`src/rtl/periph_sched.sv`:
```
// periph_sched: round-robin time-slot scheduler that shares one start/mix
// datapath between two peripherals. A pending request is granted for
// max(run_len,1) cycles. The slot's first cycle is marked with a one-cycle
// slot_start pulse. A grant-free GAP cycle always separates two slots.
// Completed slots are counted in slot_cnt. Counter-wrap pulses from the
// peripherals are collected into sticky, individually clearable irq bits.
//
// Ports:
//   clk, rst          clock; asynchronous active-high reset
//   start             scheduler enable (level)
//   run_len [RUN_W]   slot length, 0 treated as 1, latched in ARB
//   req     [2]       per-peripheral slot request (level)
//   wrap_in [2]       per-peripheral counter-wrap pulse
//   irq_clr [2]       per-bit clear of irq_pending
//   grant   [2]       one-hot grant, 0 outside RUN
//   slot_start [2]    pulse on the first RUN cycle
//   busy              high in ARB, RUN and GAP
//   slot_cnt [CNT_W]  completed-slot counter, wraps
//   irq_pending [2]   sticky wrap flags
//   irq_any           registered OR of irq_pending
module periph_sched #(
    parameter int RUN_W = 4,
    parameter int CNT_W = 8
) (
    input  logic             clk,
    input  logic             rst,
    input  logic             start,
    input  logic [RUN_W-1:0] run_len,
    input  logic [1:0]       req,
    input  logic [1:0]       wrap_in,
    input  logic [1:0]       irq_clr,
    output logic [1:0]       grant,
    output logic [1:0]       slot_start,
    output logic             busy,
    output logic [CNT_W-1:0] slot_cnt,
    output logic [1:0]       irq_pending,
    output logic             irq_any
);

    localparam logic [1:0] S_IDLE = 2'd0;
    localparam logic [1:0] S_ARB  = 2'd1;
    localparam logic [1:0] S_RUN  = 2'd2;
    localparam logic [1:0] S_GAP  = 2'd3;

    logic [1:0]       state_q, state_d;
    logic             win_q, win_d;
    logic             last_q, last_d;
    logic [RUN_W-1:0] cnt_q, cnt_d;
    logic [1:0]       grant_q, grant_d;
    logic [1:0]       ss_q, ss_d;
    logic             busy_q, busy_d;
    logic [CNT_W-1:0] slot_cnt_q, slot_cnt_d;
    logic [1:0]       irq_q, irq_d;
    logic             irq_any_q, irq_any_d;

    always_comb begin
        state_d    = state_q;
        win_d      = win_q;
        last_d     = last_q;
        cnt_d      = cnt_q;
        slot_cnt_d = slot_cnt_q;
        ss_d       = 2'b00;
        case (state_q)
            S_IDLE: begin
                if (start && (|req)) state_d = S_ARB;
            end
            S_ARB: begin
                if (req == 2'b00) begin
                    state_d = S_IDLE;
                end else begin
                    // Both pending: hand the slot to whoever did not have the last one.
                    win_d   = (req == 2'b11) ? ~last_q : req[1];
                    cnt_d   = (run_len == '0) ? RUN_W'(1) : run_len;
                    state_d = S_RUN;
                    ss_d    = win_d ? 2'b10 : 2'b01;
                end
            end
            S_RUN: begin
                cnt_d = cnt_q - RUN_W'(1);
                // cnt_q==1 means this edge takes the counter to zero.
                if ((cnt_q == RUN_W'(1)) || !req[win_q]) begin
                    state_d    = S_GAP;
                    last_d     = win_q;
                    slot_cnt_d = slot_cnt_q + CNT_W'(1);
                end
            end
            default: begin // S_GAP
                state_d = (start && (|req)) ? S_ARB : S_IDLE;
            end
        endcase
        // Outputs are registered from the next state so they line up with it.
        grant_d = (state_d == S_RUN) ? (win_d ? 2'b10 : 2'b01) : 2'b00;
        busy_d  = (state_d != S_IDLE);
    end

    // Set wins over clear in the same cycle.
    assign irq_d     = (irq_q & ~irq_clr) | wrap_in;
    assign irq_any_d = |irq_q;

    always_ff @(posedge clk or posedge rst) begin
        if (rst) begin
            state_q    <= S_IDLE;
            win_q      <= 1'b0;
            last_q     <= 1'b1;
            cnt_q      <= '0;
            grant_q    <= 2'b00;
            ss_q       <= 2'b00;
            busy_q     <= 1'b0;
            slot_cnt_q <= '0;
            irq_q      <= 2'b00;
            irq_any_q  <= 1'b0;
        end else begin
            state_q    <= state_d;
            win_q      <= win_d;
            last_q     <= last_d;
            cnt_q      <= cnt_d;
            grant_q    <= grant_d;
            ss_q       <= ss_d;
            busy_q     <= busy_d;
            slot_cnt_q <= slot_cnt_d;
            irq_q      <= irq_d;
            irq_any_q  <= irq_any_d;
        end
    end

    assign grant       = grant_q;
    assign slot_start  = ss_q;
    assign busy        = busy_q;
    assign slot_cnt    = slot_cnt_q;
    assign irq_pending = irq_q;
    assign irq_any     = irq_any_q;

endmodule

```
`config.mk`:
```
export PLATFORM = asap7
export DESIGN_NAME = periph_sched
export DESIGN_NICKNAME = d
export VERILOG_FILES = /design/src/rtl/periph_sched.sv
export SDC_FILE = /design/constraint.sdc
export NUM_CORES = 1
export LEC_CHECK = 0
export BUFFER_PORTS_ARGS = -buffer_cell BUFx2_ASAP7_75t_R
export CAP_MARGIN = 25
export CORE_MARGIN = 2
export CORE_UTILIZATION = 52
export CORNER = TC
export DETAILED_ROUTE_END_ITERATION = 8
export HOLD_SLACK_MARGIN = 2.0
export PLACE_DENSITY = 0.84
export SYNTH_ARGS = -nofsm -noshare
export SYNTH_HDL_FRONTEND = slang
export SYNTH_SLANG_ARGS = --single-unit
```
`constraint.sdc`:
```
# times in ps, capacitances in fF
create_clock -name clk -period 357 [get_ports clk]
set_input_delay 71.4 -clock clk [delete_from_list [all_inputs] [get_ports clk]]
set_output_delay 71.4 -clock clk [all_outputs]
set_load 1 [all_outputs]
```
==> results.md, run 1 <==
* Ys async rst share at 100%
* Worst setup path class: flip-flop to flip-flop
* Max-Cap Viols at 0
* Initial Utilization at 55.3%
* Post-DP HPWL at 259 um
* Buffers on Ports at 28
* Initial DRC count at 32
* Share of layout cells above drive strength 1 at 31.7%
* Die area at 93.7 um2
* Clk_skew at 5.59 ps
* Relative slew slack at 70.0%
* Hold Buf Count CTS at 0
* Clk sinks at 24
* Worst-Margin Slew at 96.0 ps
* Worst Setup Start Kind: flip-flop
* DR vias at 1119
* Vias in the first global route at 1140
* CTS tree: done
* Share of the synthesized area in the top cell type at 54.2%
* First-pass GRT wire length at 499 um
* Final setup fails at 0
* Routed wl M3 at 162 um
* Pleak at 12.7 nW
* Largest net degree at the start of global routing at 14
* Final Hold Fails at 0
* Final slew viol count at 0
* Htree depth at 1
* Drt drc at 0
* Synth top cells by count: 29 x INVx1, 24 x DFFASRHQNx1, 9 x NAND2x1
* Final Hold Slack at 31.9 ps
* Area growth from synthesis to layout at 25.9%
* Status: finished clean
* # resized after CTS at 0
* Reg clk slew, reported paths at 43 ps
* CP max FO at 12
* Top cell type by total area after synthesis: DFFASRHQNx1
* Syn Area/Cell at 0.147 um2
* Gp weighted congestion at 0.499
* IO Pins at 29
* Die Height at 9.68 um
* Period utilisation layout at 76.2%
* Cell area after synthesis at 16.8 um2
* Final min period at 272 ps
* Mapped Cells at 114
* Root buffer cell: BUFx2
* Sequential share of the synthesized area at 54.2%
* Count leader, synth: INVx1
* Hold crit path type: input pin to flip-flop
* Num CTS Buffers at 3
* Total chip power at 0.351 mW
* Row count at 20
* Peak supply drop at 0.00949 V
* Fin area at 21.1 um2
* Die width at 9.68 um
* Clock Latency Late Sink at 50 ps
* DP Area at 20.7 um2
* Yosys reg bits at 24
* Setup bufs post-CTS at 0
* M4 wire len at 36 um
* Yosys warnings at 1
* Final core utilization at 69.7%
* Overflow left after global routing at 0
* Largest cells by area after synthesis: DFFASRHQNx1 54%, INVx1 7.6%, NAND2x1 4.7%, OR3x1 3.1%, XNOR2x1 3.1%
* Top FF cell, synth: DFFASRHQNx1
* Clk buf depth at 2
* Unrepaired setup endpoints after global routing: no
* Drt via density at 5.41
* Wirelength per Cell at 1.47 um
* Arrival @ worst endpoint at 308 ps
* Final TNS setup at 0 ps
* Layout Nets at 181
* Count of different cell masters after synthesis at 28
* # fillers at 166
* Core box area at 30.3 um2
* Ant diodes at 0
* Req. time, crit path at 393 ps
* M2 WL at 87 um
* Final Routed Wirelength at 304 um
* Crit. End Element: flip-flop
* GR Util All Layers at 4.27%
* Fmax at 3670 MHz
* P per Cell Area at 16600 mW/mm2
* First drt pass iteration count at 4
* Routed Antenna Nets at 0
-- final timing paths --
path | from | end | slack, ps | depth (start not counted)
setup / recovery | cnt_q[0]$_DFFE_PP0P_ | slot_cnt[7]$_DFFE_PP0P_ | 85 | 4
hold / removal | wrap_in[1] | irq_pending[1]$_DFF_PP0_ | 32 | 2
setup reg to reg | cnt_q[0]$_DFFE_PP0P_ | slot_cnt[7]$_DFFE_PP0P_ | 85 | 4
hold reg to reg | irq_pending[1]$_DFF_PP0_ | irq_any$_DFF_PP0_ | 52 | 1
max in group asynchronous | rst | cnt_q[1]$_DFFE_PP0P_ | 245 | 3
min in group asynchronous | rst | slot_cnt[7]$_DFFE_PP0P_ | 33 | 2
-- state kept, by name, indices dropped and copies added (netlist names) --
name         cells
slot_cnt         8
cnt_q            4
grant            2
irq_pending      2
slot_start       2
state_q          2
busy             1
irq_any          1
last_q           1
win_q            1
-- per-stage QoR --
step                setup slack (ps)  std cells
finish                          84.8        207
detailed placement              83.8        203
floorplan                        110        137
global placement                85.2        203
global route                    77.9        207
CTS                             83.9        207
-- area by class of cell --
type	instances	area, um2	share of cell area (%)
clock buffers	4	0.394	1.86
multi-input cells	56	5.96	28.2
well taps	40	1.17	5.52
repair buffers	29	2.13	10.1
inverters	30	1.33	6.28
tie cells	24	1.05	4.97
flip-flops and latches	24	9.10	43.1
-- critical path, cell delays in order, from the launching register on --
cell and delay (ps):
DFFASRHQNx1 87, OR4x1 45, AO21x2 43, OR5x1 53
XNOR2x2 30
-- power breakdown --
part / switching [mW] / internal, mW / total (mW)
Combinational: 0.0769 / 0.0792 / 0.156
Sequential: 0.0288 / 0.124 / 0.153
Clock: 0.0237 / 0.0181 / 0.0418
Total: 0.129 / 0.221 / 0.351
-- cells in the final DEF (no fill, tap or decap), types with 2 or more instances in the layout --
master / count
BUFx2: 31
INVx1: 29
DFFASRHQNx1: 24
TIEHIx1: 24
NAND2x1: 9
OR3x1: 6
AND2x2: 5
AO21x1: 5
OAI21x1: 4
XNOR2x2: 3
OR2x2: 3
AND3x1: 3
XNOR2x1: 3
OR4x1: 2
OR4x2: 2
OA21x2: 2
-- layer usage --
metal	GRT usage (%)	share of wire [%]
M6	0	0
M4	2.31	12
M2	6.90	29
M3	9.68	53
M5	1.80	5.6
M7	0	0
-- kinds of logic (layout without fill, tap and decap cells) --
| family | after synthesis | in the layout | share of synthesized area, % |
|---|---|---|---|
| and+or+nand+nor | 33 | 33 | 18.1 |
| buffers and inverters | 33 | 63 | 9.99 |
| DFF | 24 | 24 | 54.2 |
| AOI/OAI and AO/OA | 17 | 17 | 11.5 |
| xor gates and xnor gates | 6 | 6 | 5.99 |
| other | 1 | 24 | 0.261 |
No activity file was read; power rests on OpenSTA's default activity.
==> run 2, diff against run 1 <==
--- a/config.mk
+++ b/config.mk
@@ -5,6 +5,7 @@
 export SDC_FILE = /design/constraint.sdc
 export NUM_CORES = 1
 export LEC_CHECK = 0
+export ABC_AREA = 1
 export BUFFER_PORTS_ARGS = -buffer_cell BUFx2_ASAP7_75t_R
 export CAP_MARGIN = 25
 export CORE_MARGIN = 2
@@ -12,7 +13,7 @@
 export CORNER = TC
 export DETAILED_ROUTE_END_ITERATION = 8
 export HOLD_SLACK_MARGIN = 2.0
-export PLACE_DENSITY = 0.84
+export PLACE_DENSITY = 0.83
 export SYNTH_ARGS = -nofsm -noshare
 export SYNTH_HDL_FRONTEND = slang
 export SYNTH_SLANG_ARGS = --single-unit
==> constraint.sdc (replaced) <==
# times in ps, capacitances in fF
create_clock -name clk -period 272 [get_ports clk]
set_input_delay 54.4 -clock clk [delete_from_list [all_inputs] [get_ports clk]]
set_output_delay 54.4 -clock clk [all_outputs]
set_load 1 [all_outputs]
==> results.md, run 2 <==
* Row count at 21
* Area growth from synthesis to layout at 24.7%
* Synth top cells by count: 30 x INVx1, 24 x DFFASRHQNx1, 18 x NOR2x1
* Share of layout cells above drive strength 1 at 27.1%
* # resized after CTS at 0
* Drt via density at 5.31
* Final Hold Slack at 17.3 ps
* Core box area at 33.7 um2
* Most common cell after layout, fill and taps aside: BUFx2
* Peak supply drop at 0.00540 V
* Crit. End Element: flip-flop
* CP max FO at 7
* Hold Buf Count CTS at 0
* First drt pass iteration count at 2
* Top FF cell, synth: DFFASRHQNx1
* Slack of the critical path at 28.0 ps
* Final setup fails at 0
* Worst-Margin Slew at 88.3 ps
* Req. time, crit path at 304 ps
* Top cell type by total area after synthesis: DFFASRHQNx1
* CTS tree: done
* Count leader, synth: INVx1
* Setup WS pre-CTS at 30.5 ps
* Arrival @ worst endpoint at 276 ps
* Routed Antenna Nets at 0
* Most frequent cells in the layout: 31 x BUFx2, 30 x INVx1, 24 x DFFASRHQNx1, 24 x TIEHIx1, 18 x NOR2x1
* P per Cell Area at 19700 mW/mm2
* Clk buf depth at 2
* Count of different cell masters after synthesis at 26
* Gp weighted congestion at 0.512
* Initial Utilization at 56.4%
* Die area at 101 um2
* Max-Cap Viols at 0
* Mapped Cells at 135
* Buffers on Ports at 28
* Pleak at 14.7 nW
* Yosys reg bits at 24
* CP max-delay cell: DFFASRHQNx1
* Vias in the first global route at 1202
* Final Hold Fails at 0
* Period utilisation layout at 89.7%
* Relative slew slack at 72.4%
* Initial DRC count at 3
* Ant diodes at 0
* Sequential share of the synthesized area at 47.9%
* Largest cells by area after synthesis: DFFASRHQNx1 48%, NOR2x1 8.3%, INVx1 6.9%, NAND2x1 6.9%, XOR2x2 5.1%
* Yosys warnings at 1
* Hold crit path type: input pin to async pin
* Worst path cell trace: NAND2x1, OAI21x1, OAI21x1, NOR2x1, XOR2x2
* Cell area after synthesis at 19.0 um2
* Ys async rst share at 100%
* GR Util All Layers at 4.30%
* Syn Area/Cell at 0.141 um2
* Status: finished clean
* Max FFs per register at 8
* Overflow left after global routing at 0
* Post-DP HPWL at 287 um
* Worst setup path class: flip-flop to flip-flop
* Crit path largest cell delay at 82 ps
* Clk sinks at 24
* IO Pins at 29
* Htree depth at 1
* M2 WL at 118 um
* Worst Setup Start Kind: flip-flop
* Final slew viol count at 0
* M4 wire len at 27 um
* Clk_skew at 4.52 ps
* Die width at 10.0 um
* Layout Nets at 207
* Share of the synthesized area in the top cell type at 47.9%
* Die Height at 10.0 um
* First-pass GRT wire length at 558 um
* Cell repeated most along the worst path: OAI21x1
* Num CTS Buffers at 3
* Reg clk slew, reported paths at 37 ps
* Unrepaired setup endpoints after global routing: no
* DR vias at 1242
* Wirelength per Cell at 1.39 um
* Largest net degree at the start of global routing at 16
* Final Routed Wirelength at 326 um
* Setup bufs post-CTS at 0
* Root buffer cell: BUFx2
* Fmax at 4100 MHz
* Drt drc at 0
* Routed wl M3 at 164 um
* Clock Latency Late Sink at 48 ps
* Final min period at 244 ps
* Final TNS setup at 0 ps
## run 2: cell families (layout without fill, tap and decap cells)
| group | after synthesis | in the layout | share of synthesized area (%) |
|---|---|---|---|
| flip-flops | 24 | 24 | 47.9 |
| other | 1 | 24 | 0.230 |
| XOR/XNOR | 7 | 7 | 5.99 |
| buffers and inverters | 34 | 68 | 8.91 |
| AND/OR/NAND/NOR | 46 | 46 | 24.3 |
| AO/OA/AOI/OAI | 23 | 23 | 12.6 |
## run 2: layout make-up
type,count,area [um2]
Tap cell,42,1.22
Inverter,32,1.46
Clock buffer,3,0.219
Fill cell,180,10.0
Tie cell,24,1.05
Sequential cell,24,9.10
Timing Repair Buffer,33,2.48
Multi-Input combinational cell,76,8.15
## run 2: final timing paths
| check | start | to | slack (ps) | depth (start not counted) |
|---|---|---|---|---|
| min in group clk | wrap_in[1] | irq_pending[1]$_DFF_PP0_ | 18 | 2 |
| max | win_q$_DFF_PP0_ | slot_cnt[3]$_DFFE_PP0P_ | 28 | 5 |
| min | rst | cnt_q[2]$_DFFE_PP0P_ | 17 | 2 |
| max reg2reg | win_q$_DFF_PP0_ | slot_cnt[3]$_DFFE_PP0P_ | 28 | 5 |
| min reg2reg | irq_pending[1]$_DFF_PP0_ | irq_any$_DFF_PP0_ | 53 | 1 |
| max in group asynchronous | rst | slot_cnt[7]$_DFFE_PP0P_ | 178 | 3 |
## run 2: where the power goes
| group | switching, mW | leakage, nW | internal [mW] | total (mW) |
|---|---|---|---|---|
| logic | 0.137 | 10.5 | 0.110 | 0.247 |
| clock network | 0.0283 | 0.205 | 0.0116 | 0.0399 |
| registers | 0.0340 | 4.04 | 0.146 | 0.180 |
| total | 0.199 | 14.7 | 0.267 | 0.467 |
## run 2: routing by layer
layer	share of wire (%)	vias to the layer above	global-route usage (%)
M7	0	-	0
M6	0	0	0
M5	4.6	0	1.71
M1	-	489	-
M2	36	682	8.28
M4	8.3	17	1.94
M3	50	54	9.03
## run 2: critical path, delay by kind of cell (launching register included)
kind	cells	cell delay, ps
DFF	1	82
xor gates and xnor gates	1	38
AOI/OAI and AO/OA	2	53
and+or+nand+nor	2	55
## run 2: stage by stage
stage | std cells | utilization (%) | instance area, um2 | power (mW)
final | 234 | 70.3 | 23.7 | 0.467
after global routing | 234 | 70.3 | 23.7 | 0.487
after CTS | 234 | 70.3 | 23.7 | 0.470
after detailed placement | 231 | 69.7 | 23.5 | 0.432
after global placement | 231 | 69.7 | 23.5 | 0.428
after floorplan | 158 | - | 20.0 | 0.383
==> run 3, diff against run 2 <==
--- a/config.mk
+++ b/config.mk
@@ -6,11 +6,14 @@
 export NUM_CORES = 1
 export LEC_CHECK = 0
 export ABC_AREA = 1
+export ABC_CLOCK_PERIOD_IN_PS = 272
 export BUFFER_PORTS_ARGS = -buffer_cell BUFx2_ASAP7_75t_R
 export CAP_MARGIN = 25
 export CORE_MARGIN = 2
 export CORE_UTILIZATION = 52
 export CORNER = TC
+export CTS_BUF_LIST = BUFx16f_ASAP7_75t_R
+export CTS_CLUSTER_DIAMETER = 40
 export DETAILED_ROUTE_END_ITERATION = 8
 export HOLD_SLACK_MARGIN = 2.0
 export PLACE_DENSITY = 0.83
==> results.md, run 3 (synthesis gave the netlist of run 2 again) <==
* Clk_skew at 1.57 ps
* CP max-delay cell: DFFASRHQNx1
* Layout Cells excl Fill at 234
* Num CTS Buffers at 3
* Dpl cells at 231
* Clk pwr share at 20.6%
* CP max FO at 7
* Pleak at 16.1 nW
* Status: finished clean
* Switching Share at 38.3%
* Root buffer cell: BUFx16f
* Period utilisation layout at 88.0%
* Ant diodes at 0
* Core box area at 33.7 um2
* Final setup fails at 0
* IO Pins at 29
* P_int at 0.334 mW
* Max FFs per register at 8
* Wirelength per Cell at 1.42 um
* Setup crit start: win_q$_DFF_PP0_
* CTS tree: done
* Fmax at 4180 MHz
* Arrival @ worst endpoint at 258 ps
* Final TNS setup at 0 ps
* Hold Buf Count CTS at 0
* First drt pass iteration count at 2
* Setup bufs post-CTS at 0
* Reg2reg path depth at 5
* Die width at 10.0 um
* Worst-Margin Slew at 87.2 ps
* Critical Path Stages at 5
* Gp weighted congestion at 0.512
* Die Height at 10.0 um
* Worst path cell trace: NAND2x1, OAI21x1, OAI21x1, NOR2x1, XOR2x2
* Reg clk slew, reported paths at 10 ps
* Initial DRC count at 11
* Vias in the first global route at 1213
* # resized after CTS at 0
* Req. time, crit path at 291 ps
* Final Hold Slack at 36.8 ps
* Layout Nets at 207
* Worst Path Buf+Inv at 0
* First-pass GRT wire length at 568 um
* Worst Setup Start Kind: flip-flop
* Post-DP HPWL at 287 um
* Row count at 21
* Final slew viol count at 0
* Clock Latency Late Sink at 36 ps
* Crit. End Element: flip-flop
* Share of layout cells above drive strength 1 at 27.1%
* Worst R2R Start: win_q$_DFF_PP0_
* P per Cell Area at 22200 mW/mm2
* Gate power share at 45.7%
* Most common cell after layout, fill and taps aside: INVx1
* Final Routed Wirelength at 332 um
* Flop pwr share at 33.6%
* CP delay by family, top: flip-flops
* Drt drc at 0
* Unrepaired setup endpoints after global routing: no
* Routed Antenna Nets at 0
* Relative slew slack at 72.7%
* GR Util All Layers at 4.35%
* Largest net degree at the start of global routing at 16
* Hold crit path type: input pin to async pin
* DR vias at 1231
* Most frequent cells in the layout: 30 x INVx1, 28 x BUFx2, 24 x DFFASRHQNx1, 24 x TIEHIx1, 18 x NOR2x1
* Buffers on Ports at 28
* Final min period at 239 ps
* Cell repeated most along the worst path: OAI21x1
* Peak supply drop at 0.00746 V
* Die area at 101 um2
* Htree depth at 1
* Worst setup path class: flip-flop to flip-flop
* Net Sw Power at 0.207 mW
* Final Hold Fails at 0
* Crit path largest cell delay at 74 ps
* Clk sinks at 24
* Drt via density at 5.26
* Initial Utilization at 56.4%
* Area growth from synthesis to layout at 28.6%
* Overflow left after global routing at 0
* Clk buf depth at 2
* Max-Cap Viols at 0
[run 3: changes by cell type in the layout (fill, tap and decap cells not counted)]
cell,change
BUFx16f,+3
BUFx2,-3
[run 3: stage by stage]
| step | instance area [um2] | utilization (%) | power [mW] | setup WS, ps |
|---|---|---|---|---|
| 4_1_cts | 24.4 | 72.5 | 0.545 | 33.3 |
| 3_5_place_dp | 23.5 | 69.7 | 0.432 | 30.5 |
| 2_1_floorplan | 20.0 | - | 0.383 | 34.0 |
| 5_1_grt | 24.4 | 72.5 | 0.562 | 23.2 |
| 3_3_place_gp | 23.5 | 69.7 | 0.428 | 36.5 |
| 6_report | 24.4 | 72.5 | 0.541 | 32.6 |
[run 3: routing by layer]
| layer | wire [um] | vias to the layer above | share of wire [%] | GRT usage (%) |
|---|---|---|---|---|
| M1 | - | 489 | - | - |
| M2 | 120 | 667 | 36 | 8.49 |
| M3 | 168 | 59 | 51 | 9.22 |
| M4 | 29 | 16 | 8.7 | 1.94 |
| M5 | 14 | 0 | 4.2 | 1.46 |
| M6 | 0 | 0 | 0 | 0 |
| M7 | 0 | - | 0 | 0 |
[run 3: final timing paths]
path / end / slack [ps]
max in group asynchronous: slot_cnt[7]$_DFFE_PP0P_ / 166
min in group clk: irq_pending[0]$_DFF_PP0_ / 38
worst max register to register: slot_cnt[3]$_DFFE_PP0P_ / 33
worst min-delay path: cnt_q[2]$_DFFE_PP0P_ / 37
worst min register to register: irq_any$_DFF_PP0_ / 55
worst max-delay path: slot_cnt[3]$_DFFE_PP0P_ / 33
[run 3: worst reg2reg max path, stage by stage, from the launching register on]
cell and delay [ps]:
DFFASRHQNx1 74, NAND2x1 26, OAI21x1 15, OAI21x1 39, NOR2x1 30, XOR2x2 38
[run 3: final cells by class]
class,count,area (um2)
clock buffer,3,0.962
fill,166,9.26
inverter,32,1.46
multi-input combinational,76,8.15
sequential,24,9.10
tap,42,1.22
tie,24,1.05
timing repair buffer,33,2.48
[run 3: power by group through the flow]
stage / Sequential, mW / Combinational (mW) / Clock [mW]
after detailed placement: 0.184 / 0.248 / 0
after CTS: 0.182 / 0.250 / 0.112
after floorplan: 0.186 / 0.198 / 0
after global routing: 0.185 / 0.262 / 0.115
after global placement: 0.183 / 0.245 / 0
final: 0.182 / 0.248 / 0.112
